===== src/rtl/inst_fetch_queue_pkg.sv =====
// Shared constants and types for the instruction fetch queue.
package inst_fetch_queue_pkg;

  localparam int INST_ADDR_WIDTH = 32;
  localparam int INST_DATA_WIDTH = 32;
  localparam int INST_BYTES      = 4;

  // One queued instruction: the fetched word and the PC it was fetched from.
  typedef struct packed {
    logic [INST_DATA_WIDTH-1:0] data;
    logic [INST_ADDR_WIDTH-1:0] pc;
  } fetch_entry_t;

  // Force a PC onto an instruction boundary by clearing its two low bits.
  function automatic logic [INST_ADDR_WIDTH-1:0] align_pc(input logic [INST_ADDR_WIDTH-1:0] pc);
    return {pc[INST_ADDR_WIDTH-1:2], 2'b00};
  endfunction

endpackage


===== src/rtl/inst_fetch_queue_sync_fifo.sv =====
// Registered synchronous FIFO with flush; head data reads as zero when empty.
module sync_fifo #(
  parameter int WIDTH = 8,
  parameter int DEPTH = 4
) (
  input  logic                       clk,
  input  logic                       reset,
  input  logic                       push_i,
  input  logic [WIDTH-1:0]           wdata_i,
  input  logic                       pop_i,
  input  logic                       flush_i,
  output logic [WIDTH-1:0]           rdata_o,
  output logic                       full_o,
  output logic                       empty_o,
  output logic [$clog2(DEPTH):0]     count_o
);

  localparam int AW = $clog2(DEPTH);
  localparam int CW = AW + 1;

  logic [WIDTH-1:0] mem_q [DEPTH];
  logic [AW-1:0]    wr_ptr_q;
  logic [AW-1:0]    rd_ptr_q;
  logic [CW-1:0]    count_q;
  logic [CW-1:0]    count_d;
  logic             do_push;
  logic             do_pop;

  assign empty_o = (count_q == CW'(0));
  assign full_o  = (count_q == CW'(DEPTH));
  assign count_o = count_q;
  assign do_pop  = pop_i && !empty_o;
  // A full FIFO can still take a push when the head leaves in the same cycle.
  assign do_push = push_i && (!full_o || do_pop);
  assign rdata_o = empty_o ? '0 : mem_q[rd_ptr_q];

  // Occupancy change for this cycle's push/pop combination.
  always_comb begin
    count_d = count_q;
    case ({do_push, do_pop})
      2'b10:   count_d = count_q + CW'(1);
      2'b01:   count_d = count_q - CW'(1);
      default: count_d = count_q;
    endcase
  end

  // Pointer, occupancy and storage update; flush empties without touching storage.
  always_ff @(posedge clk) begin
    if (reset) begin
      wr_ptr_q <= '0;
      rd_ptr_q <= '0;
      count_q  <= '0;
    end else if (flush_i) begin
      wr_ptr_q <= '0;
      rd_ptr_q <= '0;
      count_q  <= '0;
    end else begin
      if (do_push) begin
        mem_q[wr_ptr_q] <= wdata_i;
        wr_ptr_q        <= wr_ptr_q + AW'(1);
      end
      if (do_pop) begin
        rd_ptr_q <= rd_ptr_q + AW'(1);
      end
      count_q <= count_d;
    end
  end

endmodule


===== src/rtl/inst_fetch_queue.sv =====
// Instruction fetch queue: sequential fetch with credit control, redirect flush
// and stale-response dropping, feeding decode over valid/ready.
module inst_fetch_queue
  import inst_fetch_queue_pkg::*;
#(
  parameter int                         DEPTH    = 4,
  parameter int                         MAX_OUT  = 2,
  parameter logic [INST_ADDR_WIDTH-1:0] RESET_PC = 32'h0000_0000
) (
  input  logic                       clk,
  input  logic                       reset,
  input  logic                       redirect_i,
  input  logic [INST_ADDR_WIDTH-1:0] redirect_pc_i,
  output logic                       mem_req_o,
  output logic [INST_ADDR_WIDTH-1:0] mem_addr_o,
  input  logic                       mem_gnt_i,
  input  logic                       mem_rvalid_i,
  input  logic [INST_DATA_WIDTH-1:0] mem_rdata_i,
  output logic                       inst_valid_o,
  output logic [INST_DATA_WIDTH-1:0] inst_o,
  output logic [INST_ADDR_WIDTH-1:0] inst_pc_o,
  input  logic                       inst_ready_i
);

  localparam int CW = $clog2(DEPTH) + 1;
  localparam int OW = $clog2(MAX_OUT) + 1;

  logic [INST_ADDR_WIDTH-1:0] fetch_addr_q, fetch_addr_d;
  logic [INST_ADDR_WIDTH-1:0] resp_pc_q, resp_pc_d;
  logic [OW-1:0]              inflight_q, inflight_d;
  logic [OW-1:0]              drop_q, drop_d;
  logic [CW-1:0]              fifo_count;
  logic                       fifo_full;
  logic                       fifo_empty;
  logic                       push;
  logic                       pop;
  logic                       grant;
  logic                       resp_ok;
  fetch_entry_t               push_entry;
  fetch_entry_t               head_entry;

  // Issue only while both a request slot and a guaranteed queue slot exist;
  // responses already marked for dropping do not consume queue space.
  assign mem_req_o = !reset && !redirect_i
                     && (int'(inflight_q) < MAX_OUT)
                     && ((int'(fifo_count) + int'(inflight_q) - int'(drop_q)) < DEPTH);
  assign mem_addr_o = fetch_addr_q;
  assign grant      = mem_req_o && mem_gnt_i;
  // A response with nothing outstanding is a protocol error and is ignored.
  assign resp_ok    = mem_rvalid_i && (inflight_q != OW'(0));
  assign pop        = inst_valid_o && inst_ready_i;
  assign push_entry = '{data: mem_rdata_i, pc: resp_pc_q};

  assign inst_valid_o = !fifo_empty;
  assign inst_o       = head_entry.data;
  assign inst_pc_o    = head_entry.pc;

  // Next-state for fetch/response PCs and the outstanding/drop counters.
  always_comb begin
    fetch_addr_d = fetch_addr_q;
    resp_pc_d    = resp_pc_q;
    inflight_d   = inflight_q;
    drop_d       = drop_q;
    push         = 1'b0;
    if (grant) begin
      fetch_addr_d = fetch_addr_q + INST_ADDR_WIDTH'(INST_BYTES);
      inflight_d   = inflight_q + OW'(1);
    end else begin
      fetch_addr_d = fetch_addr_q;
    end
    if (resp_ok) begin
      inflight_d = inflight_d - OW'(1);
      if (drop_q != OW'(0)) begin
        drop_d = drop_q - OW'(1);
      end else begin
        push      = 1'b1;
        resp_pc_d = resp_pc_q + INST_ADDR_WIDTH'(INST_BYTES);
      end
    end else begin
      drop_d = drop_q;
    end
    // Every response still owed after a redirect belongs to the old path.
    if (redirect_i) begin
      fetch_addr_d = align_pc(redirect_pc_i);
      resp_pc_d    = align_pc(redirect_pc_i);
      drop_d       = inflight_d;
      push         = 1'b0;
    end else begin
      resp_pc_d = resp_pc_d;
    end
  end

  // Fetch-side state registers.
  always_ff @(posedge clk) begin
    if (reset) begin
      fetch_addr_q <= RESET_PC;
      resp_pc_q    <= RESET_PC;
      inflight_q   <= '0;
      drop_q       <= '0;
    end else begin
      fetch_addr_q <= fetch_addr_d;
      resp_pc_q    <= resp_pc_d;
      inflight_q   <= inflight_d;
      drop_q       <= drop_d;
    end
  end

  sync_fifo #(
    .WIDTH ($bits(fetch_entry_t)),
    .DEPTH (DEPTH)
  ) u_queue (
    .clk     (clk),
    .reset   (reset),
    .push_i  (push),
    .wdata_i (push_entry),
    .pop_i   (pop),
    .flush_i (redirect_i),
    .rdata_o (head_entry),
    .full_o  (fifo_full),
    .empty_o (fifo_empty),
    .count_o (fifo_count)
  );

  logic unused_full;
  assign unused_full = fifo_full;

endmodule


===== config.mk =====
export PLATFORM = ihp-sg13g2
export DESIGN_NAME = inst_fetch_queue
export DESIGN_NICKNAME = d
export VERILOG_FILES = /design/src/rtl/inst_fetch_queue_pkg.sv /design/src/rtl/inst_fetch_queue_sync_fifo.sv /design/src/rtl/inst_fetch_queue.sv
export SDC_FILE = /design/constraint.sdc
export NUM_CORES = 1
export LEC_CHECK = 0
export ABC_AREA = 1
export BUFFER_PORTS_ARGS = -buffer_cell sg13g2_buf_2
export CORE_ASPECT_RATIO = 0.75
export CORE_MARGIN = 20
export CORE_UTILIZATION = 59
export CTS_CLUSTER_SIZE = 7
export DETAILED_ROUTE_END_ITERATION = 16
export GPL_ROUTABILITY_DRIVEN = 0
export PLACE_DENSITY = 0.82
export SLEW_MARGIN = 40
export SYNTH_ARGS = -nofsm -noshare
export SYNTH_HDL_FRONTEND = slang
export SYNTH_SLANG_ARGS = --single-unit
export TNS_END_PERCENT = 100

===== constraint.sdc =====
create_clock -name clk -period 2.5 [get_ports clk]
set_input_delay 0.125 -clock clk [delete_from_list [all_inputs] [get_ports clk]]
set_output_delay 0.125 -clock clk [all_outputs]
set_load 0.03 [all_outputs]

* Word-level counts from Yosys, hierarchy flattened
Memory sizes are Yosys's and may differ from the RTL's. A register that Yosys moved wholly into a read port is not among the register bits. Index checks and enable logic that the tools add are counted.
Word-level totals: memories kept 1, register bits 75, RAM bits 256
Operators by class: multiplexer cells 21, $lt $le $gt $ge 2, bitwise logic cells 1, eq/ne operators 4, $add $sub $neg 11, reductions and logical operators 24
Memory list:
- u_queue.mem_q | words 4, width 64, rd ports 1, clocked after Yosys merged registers in 1, write ports 1, RTL line inst_fetch_queue_sync_fifo.sv:21 | logic [WIDTH-1:0] mem_q [DEPTH];
Operator list (number):
- $mux W32 | 5
- $add A32 B3 Y32 const B | 2
- $mux W64 | 1
- $mux W2 | 7
- $reduce_bool A2 Y1 | 6
- $logic_and A1 B1 Y1 | 8
- $mux W1 | 7
- $add A2 B1 Y2 const B | 3
- $pmux W3 S2 | 1
- $reduce_and A2 Y1 | 3
- $lt A5 B4 Y1 const B | 1
- $sub A4 B2 Y5 | 1
- $add A3 B2 Y4 | 1
- $logic_not A1 Y1 | 4
- $sub A2 B1 Y2 const B | 2
- $add A3 B1 Y3 const B | 1
- $eq A3 B3 Y1 const B | 1
- $logic_not A3 Y1 | 1
- $sub A3 B1 Y3 const B | 1
- $eq A2 B1 Y1 const B | 1
- $eq A2 B2 Y1 const B | 1
- $lt A2 B2 Y1 const B | 1
- $ne A2 B2 Y1 const B | 1
- $reduce_or A2 Y1 | 1
- 2 further kinds | 2

* Logic depth before layout (Yosys ltp)
Gate-level depths: netlist of the first run.
word-level depth 10, mapped depth 17, mapped depth without buffers 17

* Modules after synthesis
A second synthesis of the first run with hierarchy kept.
Second synthesis, totals: cells, all modules 1965, area total of the unflattened synthesis 31919.5 um^2
By module, submodules not included:
- sync_fifo | area an instance 24911.7 um^2, times used 1, cells an instance 1454
- inst_fetch_queue | area an instance 7007.7 um^2, times used 1, cells an instance 511

* Worst setup path before layout of the first run
OpenSTA, ideal clock, no wires.
kind reg2reg, start register fetch_addr_q[3] (netlist: mem_addr_o[3]), end register fetch_addr_q[31] (netlist: mem_addr_o[31]), setup slack 0.188 ns, clock period less this slack 2.312 ns, stages on the path, launching flop included 17, library setup time 0.126 ns, arrival time 2.186 ns, data required time 2.374 ns, cells stage by stage dfrbpq_1 nand2_2 nor3_2 nand4_1 nor3_2 nand4_1 nor3_1 nand4_1 nor3_2 nand3_1 nor3_2 nand3_1 nor3_2 nand3_1 nand2_1 nand2_1 a21oi_1
Between the ends: word-level cells in the longest chain between the ends 3
Ends and longest elaborated chain:
- from (decl) | RTL line inst_fetch_queue.sv:28 | logic [INST_ADDR_WIDTH-1:0] fetch_addr_q, fetch_addr_d;
- from (signal assigned) | RTL line inst_fetch_queue.sv:101 | fetch_addr_q <= fetch_addr_d;
- $add A32 B3 Y32 | RTL line inst_fetch_queue.sv:66 | fetch_addr_d = fetch_addr_q + INST_ADDR_WIDTH'(INST_BYTES);
- $mux W32 | RTL line inst_fetch_queue.sv:65 | if (grant) begin
- $mux W32 | RTL line inst_fetch_queue.sv:83 | if (redirect_i) begin
No other way between the ends. The select of a mux whose other input is x is not followed. A chain may end at the register's enable or synchronous reset.

* Worst setup path after layout of the first run
start register fetch_addr_q[3] (netlist: mem_addr_o[3]), end register fetch_addr_q[28] (netlist: mem_addr_o[28])
Same word-level chain as after synthesis.

==> flow_metrics.tcl, run 1 <==
set metrics [dict create \
    die_x_um 295 \
    p_clk_share_pct 34.7 \
    overflow 0 \
    preCtsSetupSlack_ns -0.00195 \
    final.setup_skew_ns 0.00964 \
    seq_power_share_pct 57.9 \
    floorplan.die_area_mm2 0.0682 \
    antenna_diode_count 0 \
    post_synth.cell_area_avg_um2 15.1 \
    largest_net_degree_at_the_start_of_global_routing 9 \
    area.growth.synth_to_final_pct 24.8 \
    area_of_the_multi_input_gates_mm2 0.0110 \
    initial_core_util_pct 61.1 \
    syn_inst 1903 \
    core_area_mm2 0.0471 \
    worstMarginPinSlew_ns 0.504 \
    detail_route.iter0.violations 772 \
    maxCapViolCount 0 \
    drv_fanout 0 \
    final-max-slew-violation-count 0 \
    crit_path_max_fanout 4 \
    leakage_uw 0.914 \
    ys_warn_count 1 \
    timing.critical_path.cells "nand2_2, nor3_2, nand4_1, nor3_2, nand4_1, buf_2, nor3_2, nand4_1, nor3_2, nand3_1, nor3_2, nand3_1, buf_4, inv_1, nand2_1, xnor2_1, nand2_1, a21oi_1" \
    share_of_synthesized_area_occupied_by_flip_flops_and_latches_pct 54.7 \
    io_pins 168 \
    clk_latency_ns 0.32 \
    switching_share_pct 17.2 \
    finalCriticalPeriod_ns 2.41 \
    fmax_ghz 0.414 \
    clockBufferDepth 3 \
    worst_path_largest_cell_delay_ns 0.18 \
    cp.required_ns 2.69 \
    dp_hpwl_um 44100 \
    vias 14400 \
    grt_antenna_before_repair 0 \
    routed_wire_length_per_instance_um 22.8 \
    arrival_ns 2.60 \
    finish.instance_area_mm2 0.0359 \
    numCtsBuffers 55 \
    outcome "finished clean" \
    clockRootBuffer "sg13g2_buf_8" \
    most-common-layout-cells "sg13g2_o21ai_1 (340), sg13g2_nand2_1 (321), sg13g2_tiehi (321)" \
    hold_path.class "input pin to flop" \
    worst_setup_path_start_kind "flop" \
    synth.top_cell.area_share_pct 54.7 \
    dr_wl_metal4_um 2740 \
    cts_num_sinks 321 \
    drive_above_1_share_pct 10.3 \
    r2r_setup_slack_ns 0.09 \
    dpl-instance-area_mm2 0.0332 \
    critical_r2r_capture "mem_addr_o[28]" \
    mostFrequentLayoutCell "sg13g2_o21ai_1" \
    regToRegStartpoint "mem_addr_o[3]" \
    max-slew-margin-rel_pct 79.9 \
    num-fill-cells 2083 \
    average_via_count_per_standard_cell 5.65 \
    drc_errors 0 \
    cpMostUsedCell "sg13g2_nor3_2" \
    reg2regPathDepth 18 \
    cell_internal_pwr_uw 10900 \
    number_of_instances_on_the_worst_hold_path 3 \
    fin_hold_ws_ns 0.0446 \
    combined_global_route_utilization_of_all_metal_layers_pct 11.0 \
    drt_first_pass_iters 5 \
    ys_types 28 \
    setup_total_negative_slack_ns 0 \
    tapCellCount 0 \
    worst_ir_drop_vdd_v 0.00841 \
    final_setup_viols 0 \
    comb_power_share_pct 7.4 \
    wirelength_um 58200 \
    detail-route-antenna-nets 0 \
    p_sw_uw 2260 \
    tritoncts_clock_tree "built" \
    critPathSlowestCell "sg13g2_dfrbpq_1" \
    critPathKind "flop to flop" \
    die_y_um 231 \
    metal3RoutedLength_um 24400 \
    sequential_cell_area_mm2 0.0157 \
    yosys_register_bits 321 \
    synthesis.area_mm2 0.0288 \
    final_worst_setup_slack_ns 0.0868 \
    finalCritPeriodShare_pct 96.5 \
    drt-metal2-wl_um 31100 \
    critical_path_buf_inv_count 3 \
    timing.final.hold_violations 0 \
    hold_path_end "u_queue.mem_q[0][58]" \
    cell_family_contributing_the_most_delay_on_the_critical_path "simple AND/OR/NAND/NOR gates" \
    port_buffers 161 \
    crit_path_end_kind "flop" \
    synth.area.top_cells "sg13g2_dfrbpq_1 (55%), sg13g2_o21ai_1 (11%), sg13g2_nand2_1 (8.1%), sg13g2_a21oi_1 (6.3%), sg13g2_nand2b_1 (4.1%)" \
    holdCritStartpoint "mem_rdata_i[26]" \
    setup_repair_after_global_routing_missed_its_margin "yes" \
    yosysTopAreaCell "sg13g2_dfrbpq_1" \
    h-tree-depth 3 \
    first_pass_grt_wire_length_um 92100 \
    leading_register_cell_type_out_of_synthesis "sg13g2_dfrbpq_1" \
    clk_pin_slew_worst_paths_ns 0.03 \
    power-per-cell-area_mw_per_mm2 366 \
    num-nets-final 2622 \
    placement_rows 49 \
    first_global_vias 14400 \
    postLayoutCoreUtil_pct 76.2 \
]
[cell usage after synthesis (2+ instances only)]
cell type / n
sg13g2_a21o_1: 2
sg13g2_xnor2_1: 4
sg13g2_a22oi_1: 16
sg13g2_nand4_1: 8
sg13g2_nand3b_1: 5
sg13g2_nor2b_1: 6
sg13g2_nor3_1: 12
sg13g2_nor2_1: 47
sg13g2_o21ai_1: 340
sg13g2_nor3_2: 10
sg13g2_and2_1: 3
sg13g2_nand2_1: 321
sg13g2_inv_1: 193
sg13g2_nand2_2: 2
sg13g2_a21oi_1: 200
sg13g2_buf_1: 138
sg13g2_nand3_1: 110
sg13g2_inv_2: 2
sg13g2_nand2b_1: 131
sg13g2_a221oi_1: 25
sg13g2_dfrbpq_1: 321
[worst max-delay path by stage]
stage	cells past startpoint	slack, ns	end	start
2_1_floorplan	16	0.19	mem_addr_o[31]	mem_addr_o[3]
3_3_place_gp	17	0.13	mem_addr_o[31]	mem_addr_o[4]
3_5_place_dp	17	-0.002	mem_addr_o[31]	mem_addr_o[4]
4_1_cts	16	0.03	resp_pc_q[30]	resp_pc_q[3]
5_1_grt	18	-0.13	mem_addr_o[28]	mem_addr_o[3]
6_report	18	0.09	mem_addr_o[28]	mem_addr_o[3]
[flip-flops by register name, indices dropped and copies added (netlist names), named ones only]
register	flops
u_queue.wr_ptr_q	2
u_queue.rd_ptr_q	2
u_queue.mem_q	248
inflight_q	2
resp_pc_q	30
drop_q	2
mem_addr_o	30
u_queue.count_o	3
[timing repair]
item	CTS	global route
setup buffers	1	20
setup endpoints to repair	2	12
hold buffers	8	0
resized for setup	0	8
endpoints found under the hold margin	9	0
pin swaps	1	12
[per-stage QoR]
stage          std cells  power [uW]
2_1_floorplan       2226        8310
3_3_place_gp        2466        8550
3_5_place_dp        2466        8600
4_1_cts             2533       13200
5_1_grt             2553       13500
6_report            2553       13200
[layer usage]
metal   track usage (%)  vias up  part of all wire, %
Metal4            0.526        2                  4.7
Metal3             17.0      441                   42
Metal5                0        -                0.052
Metal2             27.3     6459                   53
Metal1                -     7528                    -
[worst register-to-register path, stage delays in order (launching register included)]
cell	delay, ns
sg13g2_dfrbpq_1	0.18
sg13g2_nand2_2	0.08
sg13g2_nor3_2	0.13
sg13g2_nand4_1	0.15
sg13g2_nor3_2	0.16
sg13g2_nand4_1	0.11
sg13g2_buf_2	0.12
sg13g2_nor3_2	0.10
sg13g2_nand4_1	0.17
sg13g2_nor3_2	0.17
sg13g2_nand3_1	0.16
sg13g2_nor3_2	0.13
sg13g2_nand3_1	0.10
sg13g2_buf_4	0.11
sg13g2_inv_1	0.04
sg13g2_nand2_1	0.08
sg13g2_xnor2_1	0.11
sg13g2_nand2_1	0.09
sg13g2_a21oi_1	0.09
[cells by family after synthesis]
kind of cell | share of synthesized area [%]
buf+inv | 7.22
other cells | 0.0505
compound gates | 19.0
flops | 54.7
xor+xnor | 0.252
simple gates | 18.8
[power groups by stage]
stage / clock (uW) / sequential (uW) / combinational [uW]
floorplan: 0 / 7640 / 660
global placement: 0 / 7650 / 902
detailed placement: 0 / 7670 / 937
CTS: 4600 / 7610 / 958
global route: 4780 / 7640 / 1090
finish: 4570 / 7620 / 974
[layout make-up]
class | instances | area share, %
multi-input cells | 1246 | 30.6
clock buffers | 57 | 6.65
repair buffers | 408 | 9.43
inverters | 195 | 2.97
clock inverters | 1 | 0.0152
flip-flops and latches | 321 | 43.8
tie cells | 325 | 6.57
Power figures use the tool's default switching activity.
==> run 2, diff against run 1 <==
--- a/config.mk
+++ b/config.mk
@@ -9,13 +9,13 @@
 export BUFFER_PORTS_ARGS = -buffer_cell sg13g2_buf_2
 export CORE_ASPECT_RATIO = 0.75
 export CORE_MARGIN = 20
-export CORE_UTILIZATION = 59
+export CORE_UTILIZATION = 25
 export CTS_CLUSTER_SIZE = 7
 export DETAILED_ROUTE_END_ITERATION = 16
 export GPL_ROUTABILITY_DRIVEN = 0
-export PLACE_DENSITY = 0.82
 export SLEW_MARGIN = 40
 export SYNTH_ARGS = -nofsm -noshare
 export SYNTH_HDL_FRONTEND = slang
+export SYNTH_HIERARCHICAL = 1
 export SYNTH_SLANG_ARGS = --single-unit
 export TNS_END_PERCENT = 100
==> run 2 against run 1 <==
  * First-iteration DRC count decreased by 23%
  * Critical path depth is 2 lower
  * Utilization down 46 points
  * Via count fell by 2.7%
  * Maximum frequency down 0.16%
  * Count of clock-buffer cells in the layout stayed put
  * Design area up 5.1%
  * Synthesized cell count increased by 3.2%
  * Register-to-register slack hardly changed
  * Combinational power down 36%
  * Largest cell class unchanged
  * Highest routed layer unchanged
==> flow_metrics.tcl, run 2 <==
set metrics [dict create \
    outcome "finished clean" \
    port_buffers 163 \
    number_of_instances_on_the_worst_hold_path 2 \
    timing.critical_path.cells "nand2_2, nor3_2, nand4_1, nor3_2, nand4_1, nor3_2, nand4_1, nor3_2, nand4_1, nor3_2, nand3_1, nor3_2, nand2_2, nand2b_1, nand3_1, a21oi_1" \
    num-nets-final 2697 \
    setup_total_negative_slack_ns 0 \
    floorplan.die_area_mm2 0.158 \
    post_synth.cell_area_avg_um2 16.3 \
    numCtsBuffers 56 \
    dp_hpwl_um 51100 \
    final_setup_viols 0 \
    average_via_count_per_standard_cell 5.35 \
    combined_global_route_utilization_of_all_metal_layers_pct 5.28 \
    worstMarginPinSlew_ns 0.530 \
    clk_pin_slew_worst_paths_ns 0.02 \
    clockRootBuffer "sg13g2_buf_16" \
    cpMostUsedCell "sg13g2_nor3_2" \
    antenna_diode_count 0 \
    grt_antenna_before_repair 0 \
    drv_fanout 0 \
    fmax_ghz 0.414 \
    r2r_setup_slack_ns 0.08 \
    timing.final.hold_violations 0 \
    drt-metal2-wl_um 35700 \
    worst_path_largest_cell_delay_ns 0.20 \
    routed_wire_length_per_instance_um 24.9 \
    first_global_vias 14600 \
    num-fill-cells 8466 \
    regToRegStartpoint "mem_addr_o[2]" \
    h-tree-depth 3 \
    placement_rows 81 \
    holdCritStartpoint "reset" \
    core_area_mm2 0.126 \
    vias 14000 \
    mostFrequentLayoutCell "sg13g2_o21ai_1" \
    tritoncts_clock_tree "built" \
    synthesis.area_mm2 0.0319 \
    max_flop_register "u_queue/mem_q" \
    tapCellCount 0 \
    worst_ir_drop_vdd_v 0.00681 \
    hold_path_end "mem_addr_o[16]" \
    finish.instance_area_mm2 0.0378 \
    first_pass_grt_wire_length_um 98900 \
    finalCriticalPeriod_ns 2.42 \
    finalCritPeriodShare_pct 96.7 \
    die_x_um 453 \
    cts_num_sinks 329 \
    overflow 0 \
    max-slew-margin-rel_pct 78.8 \
    initial_core_util_pct 25.3 \
    maxCapViolCount 0 \
    critical_r2r_capture "mem_addr_o[31]" \
    largest_reg_flops 256 \
    final.setup_skew_ns 0.00729 \
    worst_setup_path_start_kind "flop" \
    postLayoutCoreUtil_pct 29.9 \
    final-max-slew-violation-count 0 \
    detail_route.iter0.violations 598 \
    die_y_um 349 \
    most-common-layout-cells "sg13g2_o21ai_1 (336), sg13g2_tiehi (329), sg13g2_dfrbpq_1 (323)" \
    sequential_cell_area_mm2 0.0161 \
    arrival_ns 2.56 \
    largest_net_degree_at_the_start_of_global_routing 9 \
    fin_hold_ws_ns 0.0617 \
    leakage_uw 5.69 \
    io_pins 168 \
    critical_path_buf_inv_count 0 \
    reg2regPathDepth 16 \
    drc_errors 0 \
    ys_warn_count 4 \
    crit_path_max_fanout 5 \
    cell_family_contributing_the_most_delay_on_the_critical_path "simple AND/OR/NAND/NOR gates" \
    critPathSlowestCell "sg13g2_dfrbpq_2" \
    drt_first_pass_iters 4 \
    area.growth.synth_to_final_pct 18.3 \
    metal3RoutedLength_um 28700 \
    crit_path_end_kind "flop" \
    power-per-cell-area_mw_per_mm2 348 \
    clockBufferDepth 3 \
    dr_wl_metal4_um 921 \
    setup_repair_after_global_routing_missed_its_margin "yes" \
    clk_latency_ns 0.28 \
    final_worst_setup_slack_ns 0.0829 \
    detail-route-antenna-nets 0 \
    area_of_the_multi_input_gates_mm2 0.0120 \
    syn_inst 1963 \
    preCtsSetupSlack_ns -0.0195 \
    cp.required_ns 2.65 \
    hold_path.class "input pin to flop" \
    drive_above_1_share_pct 18.8 \
    critPathKind "flop to flop" \
    dpl-instance-area_mm2 0.0350 \
    wirelength_um 65400 \
]
-- run 2: area by class of cell --
class | count | area share [%]
flip-flops and latches | 329 | 42.7
multi-input cells | 1274 | 31.9
repair buffers | 413 | 8.97
clock buffers | 57 | 6.85
tie cells | 333 | 6.40
inverters | 220 | 3.20
-- run 2: worst max path at each step --
| stage | cells past startpoint | startpoint | slack [ns] | end |
|---|---|---|---|---|
| 6_report | 16 | mem_addr_o[2] | 0.08 | mem_addr_o[31] |
| 5_1_grt | 16 | mem_addr_o[2] | -0.17 | mem_addr_o[31] |
| 4_1_cts | 16 | mem_addr_o[2] | 0.0001 | mem_addr_o[31] |
| 3_5_place_dp | 16 | mem_addr_o[2] | -0.02 | mem_addr_o[31] |
| 3_3_place_gp | 16 | mem_addr_o[2] | 0.02 | mem_addr_o[31] |
| 2_1_floorplan | 16 | mem_addr_o[2] | 0.02 | mem_addr_o[31] |
-- run 2: timing repair --
item / in CTS / in global routing
pin swaps: 7 / 14
setup buffers: 4 / 17
hold buffers: 1 / 0
gates resized for setup: 0 / 11
endpoints found under the setup margin: 2 / 9
endpoints found under the hold margin: 1 / 0
-- run 2: layer usage --
metal	global-route usage [%]	share of wire (%)	up-vias
Metal1	-	-	7722
Metal2	12.6	55	6171
Metal3	8.82	44	141
Metal4	0	1.4	4
Metal5	0	0.017	-
-- run 2: report_power, final --
| group | internal [uW] | switching [uW] |
|---|---|---|
| Sequential | 7430 | 106 |
| Combinational | 243 | 383 |
| Clock | 3310 | 1670 |
| Total | 11000 | 2160 |
-- run 2: per-stage QoR --
stage | power (uW) | std cells
after floorplan | 8010 | 2293
after global placement | 8190 | 2547
after detailed placement | 8210 | 2547
after CTS | 13200 | 2609
after global routing | 13600 | 2626
final | 13200 | 2626
